[src/rtl/frame_writer_master.sv]
// rtl/frame_writer_master.sv - Avalon-MM burst write master draining a show-ahead pixel FIFO into a framebuffer
// Optional feature macro: FRAME_WRITER_DOUBLE_BUFFER_EN (second base register, alternating buffers)
module frame_writer_master #(
    parameter int BURST_LEN  = 8,
    parameter int IMG_WIDTH  = 640,
    parameter int IMG_HEIGHT = 480,
    parameter int ADDR_W     = 30
) (
    input  logic              clk,
    input  logic              reset_n,
    input  logic              waitrequest,
    output logic              write,
    output logic              chipselect,
    output logic [1:0]        byteenable,
    output logic [ADDR_W-1:0] address,
    output logic [4:0]        burstcount,
    output logic              beginbursttransfer,
    output logic [15:0]       writedata,
    input  logic [15:0]       fifo_q,
    input  logic [9:0]        fifo_used,
    output logic              fifo_rd_en,
    input  logic              slave_write,
    input  logic [3:0]        slave_address,
    input  logic [15:0]       slave_writedata,
    output logic              busy,
    output logic              frame_done,
    output logic              active_buffer
);

    localparam int XW = $clog2(IMG_WIDTH + 1);
    localparam int YW = $clog2(IMG_HEIGHT + 1);
    localparam int WW = $clog2(BURST_LEN + 1);

    typedef enum logic [1:0] {
        IDLE      = 2'd0,
        WAIT_FIFO = 2'd1,
        BURST     = 2'd2,
        FRAME_END = 2'd3
    } state_t;

    state_t            state_q, state_d;
    logic [ADDR_W-1:0] base_q;
    logic [15:0]       stride_q;
    logic              continuous_q;
    logic              start_pending_q, start_pending_d;
    logic [ADDR_W-1:0] sh_base_q;
    logic [15:0]       sh_stride_q;
    logic [XW-1:0]     x_q, x_d;
    logic [YW-1:0]     y_q, y_d;
    logic [ADDR_W-1:0] line_q, line_d;
    logic [WW-1:0]     word_q, word_d;
    logic              latch;
    logic              start_take;
    logic              start_wr;
    logic              start_req;
    logic [ADDR_W-1:0] next_base;

    assign start_wr   = slave_write && (slave_address == 4'd3) && slave_writedata[0];
    assign start_req  = start_pending_q || start_wr;
    assign byteenable = 2'b11;
    assign burstcount = 5'(BURST_LEN);
    assign writedata  = fifo_q;
    assign start_pending_d = start_take ? 1'b0 : start_req;

`ifdef FRAME_WRITER_DOUBLE_BUFFER_EN
    logic [ADDR_W-1:0] base1_q;
    logic              active_buffer_q;
    logic              next_buffer;

    // Buffer used by the frame about to start: at FRAME_END the index is about to toggle
    assign next_buffer   = (state_q == FRAME_END) ? ~active_buffer_q : active_buffer_q;
    assign next_base     = next_buffer ? base1_q : base_q;
    assign active_buffer = active_buffer_q;

    // Second base register and buffer index, toggled once per completed frame
    always_ff @(posedge clk) begin
        if (!reset_n) begin
            base1_q         <= '0;
            active_buffer_q <= 1'b0;
        end else begin
            if (slave_write && slave_address == 4'd4) base1_q[15:0] <= slave_writedata;
            if (slave_write && slave_address == 4'd5) base1_q[ADDR_W-1:16] <= slave_writedata[ADDR_W-17:0];
            if (state_q == FRAME_END) active_buffer_q <= ~active_buffer_q;
        end
    end
`else
    assign next_base     = base_q;
    assign active_buffer = 1'b0;
`endif

    // Write-only configuration registers and the pending-start flag
    always_ff @(posedge clk) begin
        if (!reset_n) begin
            base_q          <= '0;
            stride_q        <= '0;
            continuous_q    <= 1'b0;
            start_pending_q <= 1'b0;
        end else begin
            start_pending_q <= start_pending_d;
            if (slave_write) begin
                case (slave_address)
                    4'd0:    base_q[15:0]        <= slave_writedata;
                    4'd1:    base_q[ADDR_W-1:16] <= slave_writedata[ADDR_W-17:0];
                    4'd2:    stride_q            <= slave_writedata;
                    4'd3:    continuous_q        <= slave_writedata[1];
                    default: ;
                endcase
            end
        end
    end

    // State, position counters and per-frame shadow copies of base/stride
    always_ff @(posedge clk) begin
        if (!reset_n) begin
            state_q     <= IDLE;
            x_q         <= '0;
            y_q         <= '0;
            line_q      <= '0;
            word_q      <= '0;
            sh_base_q   <= '0;
            sh_stride_q <= '0;
        end else begin
            state_q <= state_d;
            x_q     <= x_d;
            y_q     <= y_d;
            line_q  <= line_d;
            word_q  <= word_d;
            if (latch) begin
                sh_base_q   <= next_base;
                sh_stride_q <= stride_q;
            end
        end
    end

    // Next-state logic and Avalon outputs; line_q tracks y*stride so no multiplier is needed
    always_comb begin
        state_d            = state_q;
        x_d                = x_q;
        y_d                = y_q;
        line_d             = line_q;
        word_d             = word_q;
        latch              = 1'b0;
        start_take         = 1'b0;
        write              = 1'b0;
        chipselect         = 1'b0;
        fifo_rd_en         = 1'b0;
        beginbursttransfer = 1'b0;
        busy               = 1'b0;
        frame_done         = 1'b0;
        address            = '0;
        case (state_q)
            IDLE: begin
                if (start_req) begin
                    state_d    = WAIT_FIFO;
                    start_take = 1'b1;
                    latch      = 1'b1;
                    x_d        = '0;
                    y_d        = '0;
                    line_d     = '0;
                end
            end
            WAIT_FIFO: begin
                busy = 1'b1;
                if (fifo_used >= 10'(BURST_LEN)) begin
                    state_d = BURST;
                    word_d  = '0;
                end
            end
            BURST: begin
                busy               = 1'b1;
                write              = 1'b1;
                chipselect         = 1'b1;
                beginbursttransfer = (word_q == '0);
                address            = sh_base_q + ((line_q + ADDR_W'(x_q)) << 1);
                if (!waitrequest) begin
                    fifo_rd_en = 1'b1;
                    if (word_q == WW'(BURST_LEN - 1)) begin
                        word_d = '0;
                        if (x_q == XW'(IMG_WIDTH - BURST_LEN)) begin
                            x_d    = '0;
                            y_d    = y_q + 1'b1;
                            line_d = line_q + ADDR_W'(sh_stride_q);
                        end else begin
                            x_d = x_q + XW'(BURST_LEN);
                        end
                        if (x_q == XW'(IMG_WIDTH - BURST_LEN) && y_q == YW'(IMG_HEIGHT - 1))
                            state_d = FRAME_END;
                        else
                            state_d = WAIT_FIFO;
                    end else begin
                        word_d = word_q + 1'b1;
                    end
                end
            end
            FRAME_END: begin
                frame_done = 1'b1;
                if (continuous_q || start_req) begin
                    state_d    = WAIT_FIFO;
                    start_take = 1'b1;
                    latch      = 1'b1;
                    x_d        = '0;
                    y_d        = '0;
                    line_d     = '0;
                end else begin
                    state_d = IDLE;
                end
            end
            default: state_d = IDLE;
        endcase
    end

endmodule

[config.mk]
export PLATFORM = ihp-sg13g2
export DESIGN_NAME = frame_writer_master
export DESIGN_NICKNAME = d
export VERILOG_FILES = /design/src/rtl/frame_writer_master.sv
export SDC_FILE = /design/constraint.sdc
export NUM_CORES = 1
export LEC_CHECK = 0
export ABC_CLOCK_PERIOD_IN_PS = 8000
export BUFFER_PORTS_ARGS = -buffer_cell sg13g2_buf_2
export CAP_MARGIN = 30
export CORE_MARGIN = 25
export CORE_UTILIZATION = 35
export DETAILED_ROUTE_END_ITERATION = 16
export GPL_TIMING_DRIVEN = 0
export HOLD_SLACK_MARGIN = 0.1
export PLACE_DENSITY = 0.5
export SLEW_MARGIN = 20
export SYNTH_ARGS = -nofsm -noshare
export SYNTH_HDL_FRONTEND = slang
export SYNTH_SLANG_ARGS = --single-unit
export TNS_END_PERCENT = 1
[constraint.sdc]
create_clock -name clk -period 8 [get_ports clk]
set_clock_uncertainty 0.1 [all_clocks]
set_input_delay 0 -clock clk [delete_from_list [all_inputs] [get_ports clk]]
set_output_delay 0 -clock clk [all_outputs]
set_load 0.1 [all_outputs]
==> out/results.tsv, run 1 <==
stage	metric	value	unit
synth	fraction of the mapped netlist area in compound gates	0.123	
finish	NumNets Final	1794	
finish	diodes inserted	0	
synth	Synth Register Bits	145	
grt	gr ovfl total	0	
sta	fin crit period	4.52	ns
sta	final setup vio count	0	
power	internal cell power	1650	uW
routing	router iterations before antenna repair	5	
critical_path	Largest stage delay, worst path	0.27	ns
die	core box area	0.0557	mm^2
sta	worst slew pin tran	0.850	ns
die	Die Footprint	0.0832	mm^2
critical_path	Critical Path Slowest Stage Cell	nand4_1	
critical_path	reg2reg setup slack	4.64	ns
flow_run	Max-Cap Viols	0	
grt	vias in the first global route	9940	
sta	max-fanout violation count	1	
clock_tree	Worst-Skew Late Latency	0.37	ns
die	I/O pins	110	
routing	per-cell routed wire length	26.4	um
critical_path	CP top delay family	compound AO/OA/AOI/OAI gates	
synth	largest family of logic cells by synthesized area	simple AND/OR/NAND/NOR gates	
clock_tree	clock buffer depth	3	
routing	drt first-iter violations	462	
die	DIE HEIGHT	288	um
synth	sequential-to-total area share from yosys stat	0.357	
synth	YS warnings	1	
power	Sw Ratio	0.192	
grt	initial antenna violation count	0	
routing	Final ANT Viol Nets	0	
critical_path	most used cell, CP	a221oi_1	
routing	DRC violations left	0	
clock_tree	Root Driver	buf_8	
synth	Synth cell types	42	
power	sequential power share	0.486	
critical_path	Critical Path, Cell by Cell	buf_16 > buf_1 > nand2_2 > o21ai_1 > buf_4 > a21oi_2 > a221oi_1 > buf_4 > buf_1 > o21ai_1 > buf_1 > o21ai_1 > nand3_1 > a221oi_1 > or3_1 > buf_4 > a21o_1 > a21oi_1 > a221oi_1 > nand4_1 > a221oi_1 > nor4_1 > mux2_1 > buf_2	
sta	Final Hold Fails	0	
critical_path	Buffers & Inverters on Critical Path	8	
synth	simple-gate share of the synthesized area	0.250	
finish	Util after Layout	0.436	
critical_path	WP data required	7.90	ns
sta	max_slew headroom	0.661	
critical_path	Critical Path Source Type	flop	
hold_path	worst hold path type	in -> out	
critical_path	CP arrival	4.42	ns
placement	port buffer count	81	
critical_path	Crit Path Class	reg -> out	
clock_tree	clock-pin slew on the worst setup and hold paths	0.03	ns
finish	most frequent cells in the layout	buf_1, tiehi, dfrbpq_1, nor2_1, and2_1	
sta	Worst Slack Setup Final	3.48	ns
placement	placer's final routability congestion estimate	0.510	
clock_tree	CTS Buf Count	49	
grt	wire length of the first global-routing pass	70200	um
synth	mux contribution to synthesized area	0.0958	
finish	share of cells above drive strength 1	0.106	
power	leakage	2.09	uW
critical_path	crit end category	output port	
sta	Slew Limit Fails	0	
placement	Place WS	3.84	ns
outcome	failing checks	fanout limit	
die	Tapcells	0	
sta	TNS Setup	0	ns
grt	pin count of the biggest net entering global routing	17	
clock_tree	cts repair resizes	0	
power	power density cells	84.3	mW/mm^2
clock_tree	CTS HTree Levels	5	
grt	global router's overall resource usage	0.0722	
finish	commonest non-fill, non-tap cell in the layout	buf_1	
clock_tree	# clock sinks	145	
die	row cnt	62	
sta	RSZ-0062 raised after global routing	false	
routing	total number of vias	9884	
die	Initial Util	0.357	
outcome	status	finished with violations	
power	Worst VDD drop	0.00197	V
power	combinational power share	0.089	
routing	Via density	5.63	
clock_tree	CTS tree	built	
sta	max frequency	221	MHz
routing	final WL	46400	um
finish	Layout area overhead	21.9	%
placement	hpwl dp	37700	um
synth	cells after synthesis	1369	
synth	Synth Cell Area	0.0199	mm^2
sta	fin crit share	0.565	
critical_path	Worst Path Max Fanout	8	
power	Clk pwr share	0.425	
power	Psw	392	uW
synth	XOR/XNOR Fraction of Synth Area	0.0795	
synth	Mean Syn Cell Area	14.5	um^2
die	Die X	288	um
## flip-flops by register name, indices dropped and copies added, names as in the netlist
signal and count:
line_q 29, sh_base_q 30, sh_stride_q 16, x_q 7
state_q 2, stride_q 16, word_q 4, y_q 9
continuous_q 1, start_pending_q 1, base_q 30
## worst paths after layout
check / from / depth (start not counted) / end
worst max-delay path: line_q[3] / 24 / address[29]
worst min-delay path: fifo_q[5] / 2 / writedata[5]
worst min register to register: word_q[3] / 2 / word_q[3]
worst max register to register: line_q[1] / 20 / line_q[21]
## power groups by stage
stage          Combinational [uW]  Clock (uW)  Sequential (uW)
4_1_cts                       184         879              994
6_report                      181         869              994
5_1_grt                       199         916              994
2_1_floorplan                 120           0             1000
3_5_place_dp                  176           0             1000
3_3_place_gp                  165           0             1000
## cells in the mapped netlist
cell      number  area [um^2]
buf_16         3          136
tielo          1         7.26
a22oi_1       19          206
mux2_1       105         1910
nand3b_1       7         88.9
nand2_2        2         21.8
nor4_1        24          261
and3_1        11          140
a21oi_1       60          544
nor2_2         1         10.9
dfrbpq_1     145         7100
inv_1         49          267
or3_2          3         43.5
nand4_1       21          229
buf_4          6         87.1
and2_2         1         10.9
a21o_1        28          356
buf_8         17          401
nand2_1      109          791
or2_1         21          191
or4_1          1         14.5
buf_1        112          813
nor3_2         2         32.7
inv_2          2         14.5
nor3_1        30          272
nor2_1       125          907
nor4_2         1         21.8
and4_1         2         29.0
nor2b_1       11         99.8
nand3_1       46          417
or2_2          1         10.9
tiehi          1         7.26
or3_1         11          140
nand2b_1      12          109
and2_1       124         1120
buf_2         15          136
nand2b_2       1         14.5
a221oi_1      29          421
xnor2_1       88         1280
o21ai_1       99          898
a21oi_2        2         29.0
xor2_1        21          305
## kinds of logic after synthesis
logic type | count (synthesis)
compound gates | 237
xor+xnor | 109
buf+inv | 204
flops | 145
mux | 105
other cells | 2
simple gates | 567
## final cells by class
type | count | area [um^2]
timing repair buffer | 173 | 1670
multi-input combinational | 1018 | 10900
tie | 153 | 1110
clock inverter | 15 | 81.6
buffer | 153 | 1570
inverter | 51 | 281
fill | 3484 | 31400
sequential | 145 | 7100
clock buffer | 49 | 1500
## per-stage QoR
step	total power, uW	hold WS (ns)	std cells	area (um^2)
2_1_floorplan	1120	0.0988	1520	21000
3_3_place_gp	1170	0.139	1601	21700
3_5_place_dp	1180	0.139	1663	22200
4_1_cts	2060	0.140	1757	24300
5_1_grt	2110	0.142	1757	24300
6_report	2040	0.136	1757	24300
## per-layer routing
layer | wire (um) | vias to the layer above | track usage
Metal1 | - | 5338 | -
Metal2 | 24400 | 4398 | 0.173
Metal3 | 21200 | 144 | 0.121
Metal4 | 783 | 4 | 0
Metal5 | 15 | - | 0
## what timing repair did
action,CTS,global route
setup buffers,0,0
hold endpoints to repair,74,0
hold buffers,30,0
Note: power is estimated with default switching activity, not from simulation.
==> run 2: changes to the inputs <==
--- a/config.mk
+++ b/config.mk
@@ -5,7 +5,7 @@
 export SDC_FILE = /design/constraint.sdc
 export NUM_CORES = 1
 export LEC_CHECK = 0
-export ABC_CLOCK_PERIOD_IN_PS = 8000
+export ABC_CLOCK_PERIOD_IN_PS = 4630
 export BUFFER_PORTS_ARGS = -buffer_cell sg13g2_buf_2
 export CAP_MARGIN = 30
 export CORE_MARGIN = 25
==> constraint.sdc (replaced) <==
create_clock -name clk -period 4.63 [get_ports clk]
set_clock_uncertainty 0.1 [all_clocks]
set_input_delay 0 -clock clk [delete_from_list [all_inputs] [get_ports clk]]
set_output_delay 0 -clock clk [all_outputs]
set_load 0.1 [all_outputs]
==> run 2 against run 1 <==
Combinational power increased by 73%. The flow still finishes with violations (fanout limit). Largest cell class unchanged. Critical path depth increased by 1. Non-clock buffer count increased by 10. Clock power increased by 73%. Highest routed layer is now Metal4.
==> out/results.tsv, run 2 (synthesized netlist as in run 1, its figures left out) <==
stage	metric	value	unit	change
outcome	status	finished with violations		
outcome	failing checks	fanout limit		
placement	port buffer count	81		unchanged
clock_tree	CTS HTree Levels	5		unchanged
critical_path	worst setup path startpoint	line_q[3]		
routing	Metal4 Wirelength	667	um	-15%
critical_path	crit end category	output port		
power	power density cells	145	mW/mm^2	+72%
grt	vias in the first global route	9940		unchanged
routing	DRC violations left	0		unchanged
routing	Via density	5.59		-0.58%
finish	Largest regs	base_q (30), sh_base_q (30), line_q (29)		
sta	Worst Slack Setup Final	0.356	ns	-3.13 ns
hold_path	worst hold path type	in -> out		
routing	router iterations before antenna repair	5		unchanged
clock_tree	clock-pin slew on the worst setup and hold paths	0.03	ns	about the same
sta	fin crit period	4.27	ns	
sta	final setup vio count	0		unchanged
sta	worst slew pin tran	0.848	ns	-0.00164 ns
critical_path	CP arrival	4.17	ns	-0.25 ns
placement	Place WS	0.470	ns	-3.37 ns
critical_path	Crit Path Class	reg -> out		
grt	global router's overall resource usage	0.0722		unchanged
critical_path	Worst Path Max Fanout	8		unchanged
finish	final std cells w/o fill	1767		+0.57%
die	Tapcells	0		unchanged
finish	share of cells above drive strength 1	0.108		+0.00110
critical_path	Critical Path Source Type	flop		
routing	Metal3 routed WL	21200	um	+0.17%
die	core box area	0.0557	mm^2	unchanged
flow_run	Max-Cap Viols	0		unchanged
routing	Final ANT Viol Nets	0		unchanged
die	I/O pins	110		unchanged
grt	wire length of the first global-routing pass	70200	um	unchanged
grt	initial antenna violation count	0		unchanged
die	DIE HEIGHT	288	um	unchanged
sta	max frequency	234	MHz	
critical_path	WP data required	4.53	ns	-3.37 ns
sta	max_slew headroom	0.662		about the same
finish	commonest non-fill, non-tap cell in the layout	buf_1		
routing	max layer used	Metal4		
sta	fin crit share	0.923		
clock_tree	# clock sinks	145		unchanged
routing	total number of vias	9883		-0.010%
finish	NumNets Final	1804		+0.56%
clock_tree	clock buffer depth	3		unchanged
die	Die X	288	um	unchanged
routing	drt first-iter violations	474		+2.6%
grt	gr ovfl total	0		unchanged
die	row cnt	62		unchanged
sta	Slew Limit Fails	0		unchanged
clock_tree	Worst-Skew Late Latency	0.37	ns	about the same
finish	diodes inserted	0		unchanged
clock_tree	CTS tree	built		
routing	per-cell routed wire length	26.3	um	-0.24%
placement	placer's final routability congestion estimate	0.510		unchanged
grt	pin count of the biggest net entering global routing	17		unchanged
routing	final WL	46500	um	+0.33%
hold_path	min-delay src	fifo_q[5]		
power	Worst VDD drop	0.00340	V	+73%
critical_path	worst reg2reg startpoint	line_q[1]		
finish	Layout area overhead	22.4	%	
sta	max-fanout violation count	1		unchanged
placement	hpwl dp	37700	um	unchanged
finish	most frequent cells in the layout	buf_1, tiehi, dfrbpq_1, nor2_1, and2_1		
sta	Final Hold Fails	0		unchanged
clock_tree	CTS Buf Count	49		unchanged
clock_tree	Root Driver	buf_8		
sta	TNS Setup	0	ns	unchanged
routing	DRT Metal2 WL	24600	um	+1.0%
placement	Placed Instances	1663		unchanged
die	Initial Util	0.357		unchanged
die	Die Footprint	0.0832	mm^2	unchanged
sta	RSZ-0062 raised after global routing	false		
power	leakage	2.08	uW	-0.31%
run 2: changes by cell type in the layout (fill, tap and decap cells not counted), sizes merged:
cell and delta:
buf +10
run 2: worst max-delay path, stage by stage (launching register included):
cell	delay (ns)
dfrbpq_1	0.21
buf_16	0.09
buf_1	0.18
nand2_2	0.11
o21ai_1	0.12
buf_4	0.14
a21oi_2	0.08
a221oi_1	0.22
buf_4	0.16
buf_1	0.18
a21o_1	0.15
buf_1	0.15
mux2_1	0.19
a21o_1	0.13
a21oi_1	0.15
or3_1	0.20
buf_4	0.13
a21o_1	0.17
a21oi_1	0.10
a221oi_1	0.16
nand4_1	0.11
buf_2	0.12
a221oi_1	0.11
nor4_2	0.09
mux2_1	0.15
buf_4	0.17
run 2: what timing repair did:
action / in CTS / in global routing
setup buffers: 0 / 10
resized for setup: 0 / 3
endpoints found under the setup margin: 0 / 4
hold buffers: 30 / 0
endpoints found under the hold margin: 74 / 0
run 2: path summary, 6_finish.rpt:
kind / to / slack [ns] / depth (start not counted)
min: writedata[5] / 0.14 / 2
max reg2reg: line_q[23] / 1.28 / 20
max: address[29] / 0.36 / 25
min reg2reg: word_q[3] / 0.19 / 2
run 2: routing by layer:
metal,track usage,vias to the layer above
Metal2,0.173,4380
Metal5,0,-
Metal1,-,5359
Metal3,0.121,144
Metal4,0,0
run 2: power breakdown:
group	internal, uW	total (uW)	switching, uW
logic	105	313	208
clock network	1030	1500	464
registers	1710	1720	4.00
total	2850	3530	677
run 2: cell type report:
type,count,area (um^2)
buffer,153,1570
timing repair buffer,183,1760
tie,153,1110
clock buffer,49,1500
fill,3486,31300
multi-input combinational,1018,10900
sequential,145,7100
clock inverter,15,81.6
inverter,51,281
run 2: stage by stage:
step	power, uW	hold WS (ns)	utilization	area (um^2)
after floorplan	1940	0.0988	-	21000
after global placement	2020	0.139	0.390	21700
after detailed placement	2040	0.139	0.398	22200
after CTS	3550	0.140	0.436	24300
after global routing	3640	0.142	0.437	24300
final	3530	0.136	0.437	24300
==> run 3: changes to the inputs <==
--- a/config.mk
+++ b/config.mk
@@ -13,7 +13,7 @@
 export DETAILED_ROUTE_END_ITERATION = 16
 export GPL_TIMING_DRIVEN = 0
 export HOLD_SLACK_MARGIN = 0.1
-export PLACE_DENSITY = 0.5
+export PLACE_DENSITY = 0.51
 export SLEW_MARGIN = 20
 export SYNTH_ARGS = -nofsm -noshare
 export SYNTH_HDL_FRONTEND = slang
==> run 3 against run 2 <==
The run still ends with fanout limit unresolved. Global-route usage fell by 0.089 points. Critical path depth did not move. Via count fell by 0.68%. Worst hold slack barely moved. Final cell count fell by 0.11%. Combinational power barely moved. Setup slack improved by 0.013 ns. Largest cell class unchanged. Critical path type unchanged. First-iteration DRC count rose by 1.7%. Total power barely moved. Core utilization barely moved.
==> out/results.tsv, run 3 (synthesized netlist as in run 1, its figures left out) <==
stage	metric	value	unit	change
placement	placer's final routability congestion estimate	0.501		-1.8%
power	Worst VDD drop	0.00308	V	-9.6%
hold_path	worst hold path type	in -> out		
routing	Metal4 Wirelength	769	um	+15%
routing	drt first-iter violations	482		+1.7%
routing	Via density	5.56		-0.57%
routing	final WL	45700	um	-1.8%
critical_path	crit end category	output port		
clock_tree	Worst-Skew Late Latency	0.38	ns	about the same
finish	most frequent cells in the layout	buf_1, tiehi, dfrbpq_1, nor2_1, and2_1		
sta	TNS Setup	0	ns	unchanged
placement	Post-DP Area	0.0222	mm^2	unchanged
placement	Place WS	0.545	ns	+0.0748 ns
power	leakage	2.09	uW	+0.16%
critical_path	Buffers & Inverters on Critical Path	9		unchanged
sta	Final Hold Fails	0		unchanged
grt	initial antenna violation count	0		unchanged
routing	DRC violations left	0		unchanged
grt	wire length of the first global-routing pass	69500	um	-1.1%
sta	RSZ-0062 raised after global routing	false		
clock_tree	clock buffer depth	3		unchanged
clock_tree	CTS tree	built		
grt	gr ovfl total	0		unchanged
sta	fin crit period	4.26	ns	-0.0134 ns
finish	Layout area overhead	22.3	%	about the same
grt	pin count of the biggest net entering global routing	17		unchanged
finish	area of the multi-input gates	0.0109	mm^2	unchanged
routing	Final ANT Viol Nets	0		unchanged
finish	NumNets Final	1802		-0.11%
die	DIE HEIGHT	288	um	unchanged
critical_path	CP top delay family	buffers and inverters		
critical_path	CP arrival	4.16	ns	about the same
placement	hpwl dp	37100	um	-1.5%
finish	filler instances	3458		-0.80%
critical_path	Worst Path Max Fanout	8		unchanged
sta	max-fanout violation count	1		unchanged
outcome	status	finished with violations		
power	Sw Ratio	0.192		about the same
routing	total number of vias	9816		-0.68%
power	total power	3530	uW	about the same
finish	diodes inserted	0		unchanged
sta	worst slew pin tran	0.767	ns	-0.0810 ns
die	core box area	0.0557	mm^2	unchanged
clock_tree	clock-pin slew on the worst setup and hold paths	0.03	ns	about the same
die	Die X	288	um	unchanged
finish	share of cells above drive strength 1	0.108		+0.000122
finish	fin area	0.0243	mm^2	about the same
die	Initial Util	0.357		unchanged
power	Psw	676	uW	about the same
sta	max frequency	235	MHz	+0.31%
flow_run	Max-Cap Viols	0		unchanged
power	internal cell power	2850	uW	about the same
power	Clk pwr share	0.424		about the same
power	combinational power share	0.089		about the same
sta	Worst Slack Setup Final	0.369	ns	+0.0134 ns
finish	Largest regs	base_q (30), sh_base_q (30), line_q (29)		
die	row cnt	62		unchanged
sta	final setup vio count	0		unchanged
routing	router iterations before antenna repair	4		-1
clock_tree	Root Driver	buf_8		
finish	commonest non-fill, non-tap cell in the layout	buf_1		
power	sequential power share	0.486		about the same
sta	Slew Limit Fails	0		unchanged
finish	area occupied by registers	0.00710	mm^2	unchanged
placement	port buffer count	81		unchanged
die	Die Footprint	0.0832	mm^2	unchanged
critical_path	WP data required	4.53	ns	about the same
clock_tree	CTS HTree Levels	5		unchanged
sta	fin crit share	0.920		-0.00289
die	I/O pins	110		unchanged
critical_path	Largest stage delay, worst path	0.22	ns	about the same
routing	DRT Metal2 WL	24100	um	-2.0%
routing	per-cell routed wire length	25.9	um	-1.7%
grt	vias in the first global route	9943		+0.030%
power	power density cells	145	mW/mm^2	about the same
die	Tapcells	0		unchanged
grt	global router's overall resource usage	0.0713		-0.000888
sta	max_slew headroom	0.694		+0.0323
clock_tree	CTS Buf Count	49		unchanged
critical_path	Crit Path Class	reg -> out		
critical_path	Critical Path Slowest Stage Cell	a221oi_1		
critical_path	Critical Path Source Type	flop		
clock_tree	# clock sinks	145		unchanged
outcome	failing checks	fanout limit		
routing	Metal3 routed WL	20800	um	-2.1%
run 3: path summary, 6_finish.rpt:
path / start / to / slack [ns] / cells past startpoint
min: fifo_q[15] / writedata[15] / 0.14 / 2
max: line_q[3] / address[29] / 0.37 / 25
max reg2reg: line_q[1] / line_q[21] / 1.38 / 20
min reg2reg: word_q[3] / word_q[3] / 0.19 / 2
run 3: repair_timing:
action,in CTS,in global routing
hold buffers,31,0
setup buffers,0,7
endpoints found under the setup margin,0,4
hold endpoints to repair,72,0
gates resized for setup,0,2
run 3: area by class of cell:
cell class | instances | share of cell area
Buffer | 153 | 0.0646
Clock buffer | 49 | 0.0618
Tie cell | 153 | 0.0456
Inverter | 51 | 0.0116
Timing Repair Buffer | 181 | 0.0717
Multi-Input combinational cell | 1018 | 0.449
Sequential cell | 145 | 0.292
Clock inverter | 15 | 0.00336
run 3: metal layers:
metal | vias up | GRT usage | share of wire
Metal1 | 5358 | - | -
Metal2 | 4302 | 0.170 | 0.53
Metal5 | - | 0 | 0
Metal3 | 156 | 0.120 | 0.46
Metal4 | 0 | 0 | 0.017
run 3: per-stage QoR:
step	hold slack [ns]	instances	util
after floorplan	0.0988	1520	-
after global placement	0.139	1601	0.390
after detailed placement	0.139	1663	0.398
after CTS	0.139	1758	0.436
after global routing	0.142	1765	0.437
final	0.136	1765	0.437
run 3: worst register-to-register path, delay by kind of cell (launching register included):
| family | cells | stage delay [ns] |
|---|---|---|
| compound gates | 9 | 1.24 |
| simple gates | 7 | 0.96 |
| buf+inv | 4 | 0.62 |
| flops | 1 | 0.16 |
run 3: power by group through the flow:
| stage | registers, uW | clock network, uW | logic, uW |
|---|---|---|---|
| floorplan | 1730 | 0 | 208 |
| global placement | 1730 | 0 | 285 |
| detailed placement | 1730 | 0 | 304 |
| CTS | 1720 | 1510 | 319 |
| global route | 1720 | 1590 | 345 |
| finish | 1720 | 1500 | 315 |
